[src/rtl/demm_run_ctrl_if.sv]
// Tile command channel between the DEMM run controller and the compute array.
// The controller owns valid and the tile indices; the array owns ready and the completion pulses.
interface demm_run_ctrl_if;
    logic        cmd_valid;
    logic        cmd_ready;
    logic [15:0] cmd_m_idx;
    logic [15:0] cmd_n_idx;
    logic [15:0] cmd_k_idx;
    logic        cmd_first_k;
    logic        cmd_last_k;
    logic        tile_done;

    modport master (
        output cmd_valid, cmd_m_idx, cmd_n_idx, cmd_k_idx, cmd_first_k, cmd_last_k,
        input  cmd_ready, tile_done
    );

    modport slave (
        input  cmd_valid, cmd_m_idx, cmd_n_idx, cmd_k_idx, cmd_first_k, cmd_last_k,
        output cmd_ready, tile_done
    );
endinterface

[src/rtl/demm_run_ctrl.sv]
// DEMM run controller: walks the (m,n,k) tile loop, issues one command per tile,
// tracks outstanding tiles and counts run cycles for the host-visible status word.
module demm_run_ctrl #(
    parameter int unsigned TILE_M          = 16,
    parameter int unsigned TILE_N          = 16,
    parameter int unsigned TILE_K          = 64,
    parameter int unsigned MAX_OUTSTANDING = 8
) (
    input  logic                  aclk,
    input  logic                  areset,
    input  logic [31:0]           ctrl_reg,
    input  logic [31:0]           M_num,
    input  logic [31:0]           N_num,
    input  logic [31:0]           K_num,
    demm_run_ctrl_if.master       cmd,
    output logic                  busy,
    output logic                  done,
    output logic                  error,
    output logic [63:0]           status_wire
);

    localparam int unsigned LOG_M = $clog2(TILE_M);
    localparam int unsigned LOG_N = $clog2(TILE_N);
    localparam int unsigned LOG_K = $clog2(TILE_K);

    typedef enum logic [2:0] {
        S_IDLE,
        S_SETUP,
        S_ISSUE,
        S_DRAIN,
        S_DONE
    } state_t;

    state_t      state, state_nxt;
    logic        start_q;
    logic        start_edge;
    logic        abort;
    logic        accept_start;
    logic        unused_ctrl;

    logic [32:0] m_cnt, n_cnt, k_cnt;
    logic        cnt_ovf, cnt_zero;

    logic [15:0] m_tiles, n_tiles, k_tiles;
    logic [15:0] m_idx, n_idx, k_idx;
    logic        m_last, n_last, k_last, all_last;
    logic [7:0]  outstanding;
    logic        in_issue;
    logic        hs;

    assign start_edge   = ctrl_reg[0] & ~start_q;
    assign abort        = ctrl_reg[1];
    assign unused_ctrl  = ^ctrl_reg[31:2];
    assign accept_start = start_edge & ~abort & ((state == S_IDLE) | (state == S_DONE));

    // Ceiling division done in 33 bits so an all-ones dimension cannot wrap to zero
    assign m_cnt = ({1'b0, M_num} + 33'(TILE_M - 1)) >> LOG_M;
    assign n_cnt = ({1'b0, N_num} + 33'(TILE_N - 1)) >> LOG_N;
    assign k_cnt = ({1'b0, K_num} + 33'(TILE_K - 1)) >> LOG_K;

    assign cnt_ovf  = (|m_cnt[32:16]) | (|n_cnt[32:16]) | (|k_cnt[32:16]);
    assign cnt_zero = (m_cnt == '0) | (n_cnt == '0) | (k_cnt == '0);

    assign m_last   = (m_idx == m_tiles - 16'd1);
    assign n_last   = (n_idx == n_tiles - 16'd1);
    assign k_last   = (k_idx == k_tiles - 16'd1);
    assign all_last = m_last & n_last & k_last;

    assign in_issue = (state == S_ISSUE);
    // Abort drops valid in the same cycle so no handshake can race the flush
    assign cmd.cmd_valid   = in_issue & ~abort & (outstanding < 8'(MAX_OUTSTANDING));
    assign hs              = cmd.cmd_valid & cmd.cmd_ready;
    assign cmd.cmd_m_idx   = m_idx;
    assign cmd.cmd_n_idx   = n_idx;
    assign cmd.cmd_k_idx   = k_idx;
    assign cmd.cmd_first_k = in_issue & (k_idx == '0);
    assign cmd.cmd_last_k  = in_issue & k_last;

    assign busy = (state == S_SETUP) | (state == S_ISSUE) | (state == S_DRAIN);
    assign done = (state == S_DONE);

    always_comb begin
        state_nxt = state;
        if (abort) begin
            state_nxt = S_IDLE;
        end else begin
            case (state)
                S_IDLE, S_DONE: if (start_edge) state_nxt = S_SETUP;
                S_SETUP:        state_nxt = (cnt_ovf | cnt_zero) ? S_DONE : S_ISSUE;
                S_ISSUE:        if (hs && all_last) state_nxt = S_DRAIN;
                S_DRAIN:        if (outstanding == '0) state_nxt = S_DONE;
                default:        state_nxt = S_IDLE;
            endcase
        end
    end

    always_ff @(posedge aclk) begin
        if (areset) state <= S_IDLE;
        else        state <= state_nxt;
    end

    always_ff @(posedge aclk) begin
        if (areset) begin
            start_q     <= 1'b0;
            outstanding <= '0;
            error       <= 1'b0;
            status_wire <= '0;
            m_tiles     <= '0;
            n_tiles     <= '0;
            k_tiles     <= '0;
            m_idx       <= '0;
            n_idx       <= '0;
            k_idx       <= '0;
        end else begin
            start_q <= ctrl_reg[0];

            if (abort) begin
                outstanding <= '0;
            end else begin
                case ({hs, cmd.tile_done})
                    2'b10:   outstanding <= outstanding + 8'd1;
                    2'b01:   if (outstanding != '0) outstanding <= outstanding - 8'd1;
                    default: outstanding <= outstanding;
                endcase
            end

            if (accept_start) error <= 1'b0;
            if (state == S_SETUP && !abort && cnt_ovf) error <= 1'b1;
            if (cmd.tile_done && !hs && outstanding == '0) error <= 1'b1;

            if (accept_start) status_wire <= '0;
            else if (busy && status_wire != '1) status_wire <= status_wire + 64'd1;

            if (state == S_SETUP) begin
                m_tiles <= m_cnt[15:0];
                n_tiles <= n_cnt[15:0];
                k_tiles <= k_cnt[15:0];
                m_idx   <= '0;
                n_idx   <= '0;
                k_idx   <= '0;
            end else if (hs) begin
                // k is innermost; each wrap carries into the next outer index
                if (k_last) begin
                    k_idx <= '0;
                    if (n_last) begin
                        n_idx <= '0;
                        m_idx <= m_last ? '0 : m_idx + 16'd1;
                    end else begin
                        n_idx <= n_idx + 16'd1;
                    end
                end else begin
                    k_idx <= k_idx + 16'd1;
                end
            end
        end
    end

endmodule

[src/flat_wrapper.sv]
// flat-port wrapper written by rule: the top's interface ports become plain ports
module demm_run_ctrl_flat 
#(
    parameter int unsigned TILE_M          = 16,
    parameter int unsigned TILE_N          = 16,
    parameter int unsigned TILE_K          = 64,
    parameter int unsigned MAX_OUTSTANDING = 8
)
  (aclk, areset, ctrl_reg, M_num, N_num, K_num, busy, done, error, status_wire, cmd_cmd_valid, cmd_cmd_m_idx, cmd_cmd_n_idx, cmd_cmd_k_idx, cmd_cmd_first_k, cmd_cmd_last_k, cmd_cmd_ready, cmd_tile_done);
  demm_run_ctrl_if cmd_i ();
  input  logic aclk;
  input  logic areset;
  input  logic [31:0] ctrl_reg;
  input  logic [31:0] M_num;
  input  logic [31:0] N_num;
  input  logic [31:0] K_num;
  output logic busy;
  output logic done;
  output logic error;
  output logic [63:0] status_wire;
  output wire logic [$bits(cmd_i.cmd_valid)-1:0] cmd_cmd_valid;
  output wire logic [$bits(cmd_i.cmd_m_idx)-1:0] cmd_cmd_m_idx;
  output wire logic [$bits(cmd_i.cmd_n_idx)-1:0] cmd_cmd_n_idx;
  output wire logic [$bits(cmd_i.cmd_k_idx)-1:0] cmd_cmd_k_idx;
  output wire logic [$bits(cmd_i.cmd_first_k)-1:0] cmd_cmd_first_k;
  output wire logic [$bits(cmd_i.cmd_last_k)-1:0] cmd_cmd_last_k;
  input wire logic [$bits(cmd_i.cmd_ready)-1:0] cmd_cmd_ready;
  input wire logic [$bits(cmd_i.tile_done)-1:0] cmd_tile_done;
  assign cmd_cmd_valid = cmd_i.cmd_valid;
  assign cmd_cmd_m_idx = cmd_i.cmd_m_idx;
  assign cmd_cmd_n_idx = cmd_i.cmd_n_idx;
  assign cmd_cmd_k_idx = cmd_i.cmd_k_idx;
  assign cmd_cmd_first_k = cmd_i.cmd_first_k;
  assign cmd_cmd_last_k = cmd_i.cmd_last_k;
  assign cmd_i.cmd_ready = cmd_cmd_ready;
  assign cmd_i.tile_done = cmd_tile_done;
  demm_run_ctrl #(.TILE_M(TILE_M), .TILE_N(TILE_N), .TILE_K(TILE_K), .MAX_OUTSTANDING(MAX_OUTSTANDING)) u_core (.aclk(aclk), .areset(areset), .ctrl_reg(ctrl_reg), .M_num(M_num), .N_num(N_num), .K_num(K_num), .cmd(cmd_i), .busy(busy), .done(done), .error(error), .status_wire(status_wire));
endmodule
[config.mk]
export PLATFORM = ihp-sg13g2
export DESIGN_NAME = demm_run_ctrl_flat
export DESIGN_NICKNAME = d
export VERILOG_FILES = /design/src/rtl/demm_run_ctrl_if.sv /design/src/rtl/demm_run_ctrl.sv /design/src/flat_wrapper.sv
export SDC_FILE = /design/constraint.sdc
export NUM_CORES = 1
export LEC_CHECK = 0
export BUFFER_PORTS_ARGS = -buffer_cell sg13g2_buf_4
export CAP_MARGIN = 10
export CORE_MARGIN = 25
export CORE_UTILIZATION = 62
export CTS_BUF_LIST = sg13g2_buf_16
export DETAILED_ROUTE_END_ITERATION = 7
export PLACE_DENSITY = 0.85
export REMOVE_ABC_BUFFERS = 1
export SYNTH_ARGS = -nofsm -noshare
export SYNTH_HDL_FRONTEND = slang
export SYNTH_SLANG_ARGS = --single-unit
[constraint.sdc]
create_clock -name aclk -period 3.7 [get_ports aclk]
set_clock_uncertainty 0.05 [all_clocks]
set_input_delay 1.11 -clock aclk [delete_from_list [all_inputs] [get_ports aclk]]
set_output_delay 1.11 -clock aclk [all_outputs]
set_load 0.005 [all_outputs]
==> metrics.md, run 1 <==
| Metric | Value |
|---|---|
| DP HPWL | 38,500 um |
| RSZ-0062 raised after global routing | no |
| Via count | 11,010 |
| Setup Buffers After CTS | 0 |
| CTS tree | built |
| Post-CTS Resized | 0 |
| Routed WL | 48,630 um |
| Drt first pass iters | 4 |
| Final-stage net count | 1,939 |
| First-pass GRT wire length | 74,910 um |
| Clock-pin slew on the worst setup and hold paths | 0.02 ns |
| Final setup vio count | 0 |
| TNS Setup | 0 ns |
| Later-pin clock latency in the skew report | 0.29 ns |
| Fin. Hold Viols | 0 |
| Largest net degree at the start of global routing | 17 |
| Cells after Synth | 1,422 |
| Hold buffers post-CTS | 0 |
| Row count | 48 |
| Most frequent cells in the layout | nor2_1 (235), buf_4 (219), dfrbpq_1 (173), tiehi (173), xor2_1 (102) |
| Worst path cell trace | buf_4 -> nor3_1 -> and2_1 -> and2_1 -> and4_1 -> nand4_1 -> o21ai_1 -> buf_2 -> nor2_1 |
| GR Overflow Total | 0 |
| Max Buffers Root-to-Sink | 3 |
| Drt wl/cell | 26.75 um |
| CP most frequent cell | and2_1 |
| Die Wd | 234.6 um |
| Synth warnings | 1 |
| Wl on Metal2 | 27,730 um |
| Initial antenna violation count | 0 |
| Failing checks | max-fanout violations |
| Seq/Total Area, Yosys | 0.4011 |
| Critical path buffer and inverter count | 2 |
| Kind of critical path | primary input to register |
| Final Power | 5.606 mW |
| Max-cap viol count | 0 |
| DR WL Metal4 | 2329 um |
| Ys flop type | dfrbpq_1 |
| Crit share post-route | 0.7788 |
| CP Data Required Time | 3.82 ns |
| N_taps | 0 |
| Vias per cell | 6.058 |
| Worst vdd ir | 6.511 mV |
| Synth area leader | dfrbpq_1 |
| Area contributors post-synth | dfrbpq_1 (40%), nor2_1 (8.1%), xor2_1 (7.0%) |
| Max-slew violations | 0 |
| RD Place Congestion | 0.5433 |
| Max Clock Freq | 347.0 MHz |
| Synth top area share | 0.4011 |
| Worst Tran Pin Value | 0.4407 ns |
| Ratio of cells with drive above 1 in the final layout | 0.1628 |
| Clk sinks | 173 |
| I/O pin total | 250 |
| Rel. slew slack | 0.8242 |
| Synthesized flop and latch total | 173 |
| Post-synth cell types | 38 |
| Worst path arrival time | 3.00 ns |
| CTS Root Buffer Type | buf_16 |
| Detail Route Metal3 WL | 18,550 um |
| Worst slack, placed | 0.5120 ns |
| Port bufs | 219 |
| Diode count | 0 |
| DRC | 0 |
| Pins over their fanout limit | 1 |
| CP delay by family, top | simple AND/OR/NAND/NOR gates |
| Startpoint Class | primary input |
| Slowest Stage Delay on Critical Path | 0.45 ns |
| Area Overhead vs Synth | 28.57% |
| # H-tree levels | 5 |
| Initial core utilization | 0.6335 |
| Hold slack | 0.2496 ns |
| DR iter-0 viols | 974 |
| Core area | 33,360 um2 |
| Vias in the first global route | 10,650 |
| P_leak | 592.3 nW |
| Commonest non-fill, non-tap cell in the layout | nor2_1 |
| CP Capture Type | register |
| Min Tclk post-route | 2.882 ns |
| Gr usage total | 0.1161 |
| Die area | 55,050 um2 |
| CP max stage cell | o21ai_1 |
| Chip Height | 234.6 um |
| Cells after DPL | 1,756 |
| Routed Antenna Nets | 0 |
| Final std cells w/o fill | 1,818 |
| Pwr Density | 206.3 nW/um2 |
| Cell Area, Synth | 21,130 um2 |
| Synthesized area per cell | 14.86 um2 |
| Cts bufs inserted | 49 |
| Status | finished with violations |
| Crit-path max FO | 8 |
| Setup slack after layout | 0.8183 ns |
| Worst hold path class | register to register |
## final timing paths
| kind | from | end | slack, ns | cells past startpoint |
|---|---|---|---|---|
| setup / recovery | ctrl_reg[1] | u_core.cmd.cmd_m_idx[15] | 0.82 | 9 |
| hold / removal | u_core.outstanding[7] | u_core.outstanding[7] | 0.25 | 2 |
| setup reg to reg | u_core.k_tiles[1] | u_core.cmd.cmd_m_idx[15] | 1.13 | 9 |
| hold reg to reg | u_core.outstanding[7] | u_core.outstanding[7] | 0.25 | 2 |
## final cells by class
cell class | instances | area (um2)
inverters | 45 | 244.9
clock inverters | 13 | 70.76
flip-flops and latches | 173 | 8475
multi-input cells | 1085 | 11280
tie cells | 173 | 1256
clock buffers | 49 | 2223
repair buffers | 280 | 3623
fillers | 1321 | 6185
## flip-flops by register name (all words and copies together) (netlist names)
| register | cells |
|---|---|
| u_core.status_wire | 64 |
| u_core.cmd.cmd_k_idx | 16 |
| u_core.cmd.cmd_m_idx | 16 |
| u_core.cmd.cmd_n_idx | 16 |
| u_core.k_tiles | 16 |
| u_core.m_tiles | 16 |
| u_core.n_tiles | 16 |
| u_core.outstanding | 8 |
| u_core.state | 3 |
| u_core.error | 1 |
| u_core.start_q | 1 |
## stage by stage
stage / cell area, um2 / utilization
2_1_floorplan: 21250 / -
3_3_place_gp: 24880 / 0.7458
3_5_place_dp: 24880 / 0.7458
4_1_cts: 27170 / 0.8146
5_1_grt: 27170 / 0.8146
6_report: 27170 / 0.8146
## cells by family after synthesis
kind of cell    count (synthesis)  share of synthesized area
simple gates                  788                     0.3470
xor+xnor                      188                     0.1291
flops                         173                     0.4011
buf+inv                       163                    0.06491
compound gates                 94                    0.04429
mux                            15                    0.01322
other cells                     1                  0.0003434
## worst min-delay path, stage by stage (launching register included)
cell,delay (ns)
dfrbpq_1,0.18
inv_1,0.04
nor3_1,0.04
## synth_stat cells, drive strengths merged (29+ instances only)
cell type	number
nor2	245
dfrbpq	173
buf	118
xor2	102
nand4	92
xnor2	86
nand2	80
nor3	73
nand3	61
and2	47
inv	45
nor4	42
a21oi	39
o21ai	32
and4	29
## where the power goes
part	switching, mW	internal, mW
combinational	0.195	0.156
sequential	0.0206	2.57
clock	0.738	1.93
## per-layer routing
metal,global-route usage,share of wire
Metal5,0,0.00031
Metal2,0.3256,0.57
Metal3,0.1565,0.38
Metal4,0.001192,0.048
Power figures use the tool's default switching activity.
==> inputs of run 2 (changes only) <==
--- a/config.mk
+++ b/config.mk
@@ -5,13 +5,14 @@
 export SDC_FILE = /design/constraint.sdc
 export NUM_CORES = 1
 export LEC_CHECK = 0
+export ABC_AREA = 1
 export BUFFER_PORTS_ARGS = -buffer_cell sg13g2_buf_4
 export CAP_MARGIN = 10
 export CORE_MARGIN = 25
-export CORE_UTILIZATION = 62
+export CORE_UTILIZATION = 51
 export CTS_BUF_LIST = sg13g2_buf_16
 export DETAILED_ROUTE_END_ITERATION = 7
-export PLACE_DENSITY = 0.85
+export PLACE_DENSITY = 0.75
 export REMOVE_ABC_BUFFERS = 1
 export SYNTH_ARGS = -nofsm -noshare
 export SYNTH_HDL_FRONTEND = slang
==> constraint.sdc (replaced) <==
create_clock -name aclk -period 2.34 [get_ports aclk]
set_clock_uncertainty 0.05 [all_clocks]
set_input_delay 0.702 -clock aclk [delete_from_list [all_inputs] [get_ports aclk]]
set_output_delay 0.702 -clock aclk [all_outputs]
set_load 0.005 [all_outputs]
==> run 2 against run 1 <==
The flow finishes with violations (max-fanout violations, negative setup slack). Sequential power is 59% higher. Area after synthesis decreased by 8.9%. Critical path depth is 4 higher. Via count is 4.9% higher. Utilization shrank 2.7 points. Sequential cell count stayed put. Worst hold slack worse by 0.0012 ns. Synthesized cell count is 1.8% lower. Cell count rose by 19%. Power is 66% higher.
==> metrics.md, run 2 <==
| Metric | Value |
|---|---|
| Status | finished with violations |
| Failing checks | max-fanout violations, negative setup slack |
| Core area | 37,290 um2 (+12%) |
| Kind of critical path | register to primary output |
| Multi-input combinational cell area | 10,010 um2 (-11%) |
| CP Capture Type | primary output |
| Area contributors post-synth | dfrbpq_1 (44%), xnor2_1 (8.4%), nand2_1 (6.9%) |
| Post-synth cell types | 32 (-16%) |
| Fin. Hold Viols | 0 (unchanged) |
| Max Buffers Root-to-Sink | 3 (unchanged) |
| Hold buffers post-CTS | 0 (unchanged) |
| Commonest non-fill, non-tap cell in the layout | buf_1 |
| CTS tree | built |
| Drt first pass iters | 5 (+1) |
| Routed WL | 49,090 um (+0.94%) |
| DR WL Metal4 | 2382 um (+2.3%) |
| Initial core utilization | 0.5161 (-0.1175) |
| Fill cells | 1,563 (+18%) |
| Vias in the first global route | 11,140 (+4.6%) |
| Reg area | 8490 um2 (+0.17%) |
| CTS Root Buffer Type | buf_16 |
| Gr usage total | 0.1066 (-0.009484) |
| Final setup vio count | 36 (+36) |
| TNS Setup | -3.179 ns (-3.179 ns) |
| RSZ-0062 raised after global routing | yes |
| CP Data Required Time | 1.59 ns (-2.23 ns) |
| Pwr Density | 317.2 nW/um2 (+54%) |
| Final-stage net count | 2,287 (+18%) |
| Die area | 59,660 um2 (+8.4%) |
| Vias per cell | 5.333 (-12%) |
| Synth area leader | dfrbpq_1 |
| Chip Height | 244.3 um (+4.1%) |
| Ratio of cells with drive above 1 in the final layout | 0.2221 (+0.05925) |
| Worst hold path class | register to register |
| Cts bufs inserted | 49 (unchanged) |
| Port bufs | 219 (unchanged) |
| Via count | 11,550 (+4.9%) |
| DP HPWL | 36,950 um (-4.0%) |
| Largest net degree at the start of global routing | 17 (unchanged) |
| Synthesized area per cell | 13.79 um2 (-7.2%) |
| GR Overflow Total | 0 (unchanged) |
| Clk sinks | 173 (unchanged) |
| Worst path arrival time | 2.00 ns (-1.00 ns) |
| P_leak | 736.1 nW (+24%) |
| Diode count | 0 (unchanged) |
| Synthesized flop and latch total | 173 (unchanged) |
| Max Clock Freq | 363.9 MHz |
| Area Overhead vs Synth | 52.63% |
| Startpoint Class | register |
| Largest register FFs | 64 (unchanged) |
| Min Tclk post-route | 2.748 ns |
| Synth warnings | 1 (unchanged) |
| Synth top area share | 0.4404 (+0.03932) |
| Worst slack, placed | -0.5856 ns (-1.098 ns) |
| Post-synth top cells | inv_1 (194), nand2_1 (182), dfrbpq_1 (173) |
| Most frequent cells in the layout | buf_1 (309), buf_4 (217), inv_1 (192) |
| Initial antenna violation count | 0 (unchanged) |
| Most frequent cell after synthesis | inv_1 |
| DRC | 0 (unchanged) |
| Crit share post-route | 1.174 |
| Drt wl/cell | 22.66 um (-15%) |
| Max-slew violations | 0 (unchanged) |
| Final std cells w/o fill | 2,166 (+19%) |
| Crit-path max FO | 2 (-6) |
| First-pass GRT wire length | 74,740 um (-0.23%) |
| Seq/Total Area, Yosys | 0.4404 (+0.03932) |
| Later-pin clock latency in the skew report | 0.29 ns (about the same) |
| Rel. slew slack | 0.8617 (+0.03742) |
| Cell Area, Synth | 19,250 um2 (-8.9%) |
| Setup slack after layout | -0.4079 ns (-1.226 ns) |
| Detail Route Metal3 WL | 18,740 um (+1.0%) |
| Clock-pin slew on the worst setup and hold paths | 0.02 ns (about the same) |
| Worst Tran Pin Value | 0.3469 ns (-0.09382 ns) |
| # H-tree levels | 5 (unchanged) |
| Cells after Synth | 1,396 (-1.8%) |
| FF-to-FF setup slack | -0.13 ns (-1.26 ns) |
| Worst vdd ir | 8.956 mV (+38%) |
| Die Wd | 244.3 um (+4.1%) |
| Largest register by flop count | u_core.status_wire |
| Max-cap viol count | 0 (unchanged) |
| RD Place Congestion | 0.5473 (+0.74%) |
| Ys flop type | dfrbpq_1 |
| N_taps | 0 (unchanged) |
| Row count | 51 (+6.3%) |
| Pins over their fanout limit | 1 (unchanged) |
| Routed Antenna Nets | 0 (unchanged) |
| Wl on Metal2 | 27,960 um (+0.82%) |
| Cells after DPL | 2,032 (+16%) |
| I/O pin total | 250 (unchanged) |
| DR iter-0 viols | 774 (-21%) |
## run 2: final cells by class
class                           instances  area share
Multi-Input combinational cell        995      0.3409
Sequential cell                       173      0.2890
Timing Repair Buffer                  565      0.2109
Clock buffer                           49     0.07566
Tie cell                              173     0.04274
Inverter                              198     0.03836
Clock inverter                         13    0.002409
## run 2: what timing repair did
item | CTS | global route
resized for setup | 91 | 94
cloned | 0 | 0
setup buffers | 43 | 32
endpoints found under the setup margin | 61 | 99
pin swaps | 32 | 42
## run 2: through the flow
stage / util / power, mW / area (um2) / hold WS, ns
final: 0.7877 / 9.317 / 29380 / 0.2484
after global routing: 0.7877 / 9.594 / 29380 / 0.2740
after CTS: 0.7690 / 9.292 / 28680 / 0.2470
after detailed placement: 0.6856 / 5.006 / 25570 / 0.2419
after global placement: 0.6856 / 4.979 / 25570 / 0.2365
after floorplan: - / 4.644 / 20270 / 0.2234
## run 2: final timing paths
path | startpoint | end | cells after the start
max | u_core.k_tiles[0] | cmd_cmd_last_k | 13
min | u_core.status_wire[63] | u_core.status_wire[63] | 2
max reg2reg | u_core.k_tiles[0] | u_core.cmd.cmd_m_idx[15] | 21
min reg2reg | u_core.status_wire[63] | u_core.status_wire[63] | 2
## run 2: power breakdown
| group | total (mW) | switching, mW | internal (mW) |
|---|---|---|---|
| Sequential | 4.12 | 0.0280 | 4.09 |
| Clock | 4.23 | 1.18 | 3.05 |
| Combinational | 0.968 | 0.503 | 0.465 |
| Total | 9.32 | 1.71 | 7.60 |
## run 2: metal layers
metal	global-route usage	share of wire	up-vias
Metal3	0.1457	0.38	367
Metal4	0.003968	0.049	0
Metal5	0	0	-
Metal2	0.2935	0.57	5157
Metal1	-	-	6028
## run 2: worst max-delay path, cell delays in order, from the launching register on
cell and delay [ns]:
dfrbpq_2 0.18, nor2_2 0.08, nand4_1 0.12, buf_1 0.10, buf_1 0.09, nand2_1 0.06
xnor2_1 0.09, nand4_1 0.13, nor4_2 0.15, and2_1 0.12, nand4_1 0.14, nand3b_1 0.19
nor3_2 0.15, buf_4 0.13
## run 2: cells by family after synthesis
logic type,synth area share
AND/OR/NAND/NOR,0.3212
other,0.0003771
XOR/XNOR,0.09805
AO/OA/AOI/OAI,0.07193
flip-flops,0.4404
buffers and inverters,0.06807
==> inputs of run 3 (changes only) <==
--- a/config.mk
+++ b/config.mk
@@ -12,6 +12,7 @@
 export CORE_UTILIZATION = 51
 export CTS_BUF_LIST = sg13g2_buf_16
 export DETAILED_ROUTE_END_ITERATION = 7
+export MAX_ROUTING_LAYER = Metal4
 export PLACE_DENSITY = 0.75
 export REMOVE_ABC_BUFFERS = 1
 export SYNTH_ARGS = -nofsm -noshare
==> run 3 against run 2 <==
The run still ends with max-fanout violations, negative setup slack unresolved. Maximum frequency fell by 0.70%. Utilization stayed put. Sequential cell count unchanged. Cell count unchanged. Register-to-register slack got worse by 0.02 ns. Wire length hardly changed. Critical path depth unchanged. First-iteration DRC count up 5.3%. Non-clock buffer count unchanged.
==> metrics.md, run 3 (synthesis gave the netlist of run 2 again) <==
| Metric | Value |
|---|---|
| Routed Antenna Nets | 0 (unchanged) |
| Gr usage total | 0.1477 (+0.04111) |
| Drt wl/cell | 22.67 um (about the same) |
| Chip Height | 244.3 um (unchanged) |
| Setup slack after layout | -0.4274 ns (-0.01945 ns) |
| Later-pin clock latency in the skew report | 0.29 ns (about the same) |
| Wl on Metal2 | 27,880 um (-0.30%) |
| DRC | 0 (unchanged) |
| TNS Setup | -3.555 ns (-0.3761 ns) |
| CP Capture Type | primary output |
| Reg area | 8490 um2 (unchanged) |
| Detail Route Metal3 WL | 18,700 um (-0.21%) |
| Worst path arrival time | 2.02 ns (+0.02 ns) |
| Max Clock Freq | 361.4 MHz (-0.70%) |
| Worst vdd ir | 8.938 mV (-0.20%) |
| Via count | 11,520 (-0.27%) |
| Final setup vio count | 36 (unchanged) |
| Most frequent cells in the layout | buf_1 (309), buf_4 (217), inv_1 (192) |
| CTS Root Buffer Type | buf_16 |
| Die area | 59,660 um2 (unchanged) |
| Max Buffers Root-to-Sink | 3 (unchanged) |
| Worst r2r src | u_core.k_tiles[0] |
| DP HPWL | 36,950 um (unchanged) |
| Cell count of the worst hold path | 2 (unchanged) |
| R2R depth | 21 (unchanged) |
| FF-to-FF setup slack | -0.15 ns (-0.02 ns) |
| Crit share post-route | 1.183 (+0.008312) |
| Worst Tran Pin Value | 0.3470 ns (+0.0001035 ns) |
| CP Data Required Time | 1.59 ns (about the same) |
| Hold buffers post-CTS | 0 (unchanged) |
| Worst hold path class | register to register |
| Vias per cell | 5.319 (-0.27%) |
| Max-cap viol count | 0 (unchanged) |
| R2R Path End | u_core.cmd.cmd_m_idx[15] |
| Failing checks | max-fanout violations, negative setup slack |
| DR WL Metal4 | 2527 um (+6.1%) |
| Kind of critical path | register to primary output |
| DR iter-0 viols | 815 (+5.3%) |
| Status | finished with violations |
| First-pass GRT wire length | 74,980 um (+0.33%) |
| Hold_sp | u_core.status_wire[63] |
| I/O pin total | 250 (unchanged) |
| Fin. Hold Viols | 0 (unchanged) |
| Max-slew violations | 0 (unchanged) |
| Hold Path End | u_core.status_wire[63] |
| Pins over their fanout limit | 1 (unchanged) |
| Final Power | 9.319 mW (about the same) |
| Largest net degree at the start of global routing | 17 (unchanged) |
| Initial core utilization | 0.5161 (unchanged) |
| Commonest non-fill, non-tap cell in the layout | buf_1 |
| Fill cells | 1,563 (unchanged) |
| Cts bufs inserted | 49 (unchanged) |
| Final-stage net count | 2,287 (unchanged) |
| Top Metal Used | Metal4 |
| Ratio of cells with drive above 1 in the final layout | 0.2221 (unchanged) |
| Clock-pin slew on the worst setup and hold paths | 0.02 ns (about the same) |
| Routed WL | 49,110 um (about the same) |
| Pwr Density | 317.2 nW/um2 (about the same) |
| Rel. slew slack | 0.8616 (about the same) |
| Row count | 51 (unchanged) |
| RSZ-0062 raised after global routing | yes |
| N_taps | 0 (unchanged) |
| Die Wd | 244.3 um (unchanged) |
| Area Overhead vs Synth | 52.63% (unchanged) |
| Port bufs | 219 (unchanged) |
| Largest register by flop count | u_core.status_wire |
| Worst slack, placed | -0.5856 ns (unchanged) |
| GR Overflow Total | 0 (unchanged) |
| Largest register FFs | 64 (unchanged) |
| Diode count | 0 (unchanged) |
| Vias in the first global route | 11,210 (+0.62%) |
| CTS tree | built |
| Drt first pass iters | 5 (unchanged) |
| RD Place Congestion | 0.6811 (+24%) |
| Startpoint Class | register |
| Multi-input combinational cell area | 10,010 um2 (unchanged) |
| Min Tclk post-route | 2.767 ns (+0.01945 ns) |
| Crit-path max FO | 2 (unchanged) |
| Clk sinks | 173 (unchanged) |
| P_leak | 736.1 nW (about the same) |
| # H-tree levels | 5 (unchanged) |
| Hold slack | 0.2481 ns (-0.0002770 ns) |
| Core area | 37,290 um2 (unchanged) |
| Initial antenna violation count | 0 (unchanged) |
==> run 3: how the worst max path moves through the flow <==
stage | from | end | cells past startpoint
CTS | u_core.k_tiles[0] | cmd_cmd_last_k | 13
global route | u_core.k_tiles[0] | cmd_cmd_last_k | 15
floorplan | N_num[0] | u_core.state[2] | 18
finish | u_core.k_tiles[0] | cmd_cmd_last_k | 13
detailed placement | M_num[3] | u_core.state[2] | 20
global placement | K_num[1] | u_core.state[2] | 21
==> run 3: power breakdown <==
group / internal, mW / switching, mW / total, mW
registers: 4.09 / 0.0280 / 4.12
logic: 0.465 / 0.504 / 0.970
clock network: 3.05 / 1.18 / 4.23
total: 7.60 / 1.72 / 9.32
==> run 3: per-layer routing <==
metal / vias up / GRT usage
Metal1: 6029 / -
Metal2: 5117 / 0.2943
Metal3: 375 / 0.1454
Metal4: 0 / 0.004115
Metal5: - / -
==> run 3: what timing repair did <==
item                       4_1_cts  5_1_grt
gates resized for setup         91       94
setup endpoints to repair       61       99
pin swaps                       32       41
setup buffers                   43       32
==> run 3: layout make-up <==
type / instances / area share
multi-input combinational: 995 / 0.3409
clock buffer: 49 / 0.07566
clock inverter: 13 / 0.002409
inverter: 198 / 0.03836
tie: 173 / 0.04274
timing repair buffer: 565 / 0.2109
sequential: 173 / 0.2890
==> run 3: worst max-delay path, cell delays in order (launching register included) <==
cell and delay (ns):
dfrbpq_2 0.18, nor2_2 0.08, nand4_1 0.12, buf_1 0.10, buf_1 0.09, nand2_1 0.06
xnor2_1 0.09, nand4_1 0.13, nor4_2 0.16, and2_1 0.12, nand4_1 0.14, nand3b_1 0.19
nor3_2 0.15, buf_4 0.13
==> run 3: stage by stage <==
step	std cells	utilization	cell area (um2)
final	2166	0.7877	29380
after global routing	2166	0.7877	29380
after CTS	2136	0.7690	28680
after detailed placement	2032	0.6856	25570
after global placement	2032	0.6856	25570
after floorplan	1539	-	20270
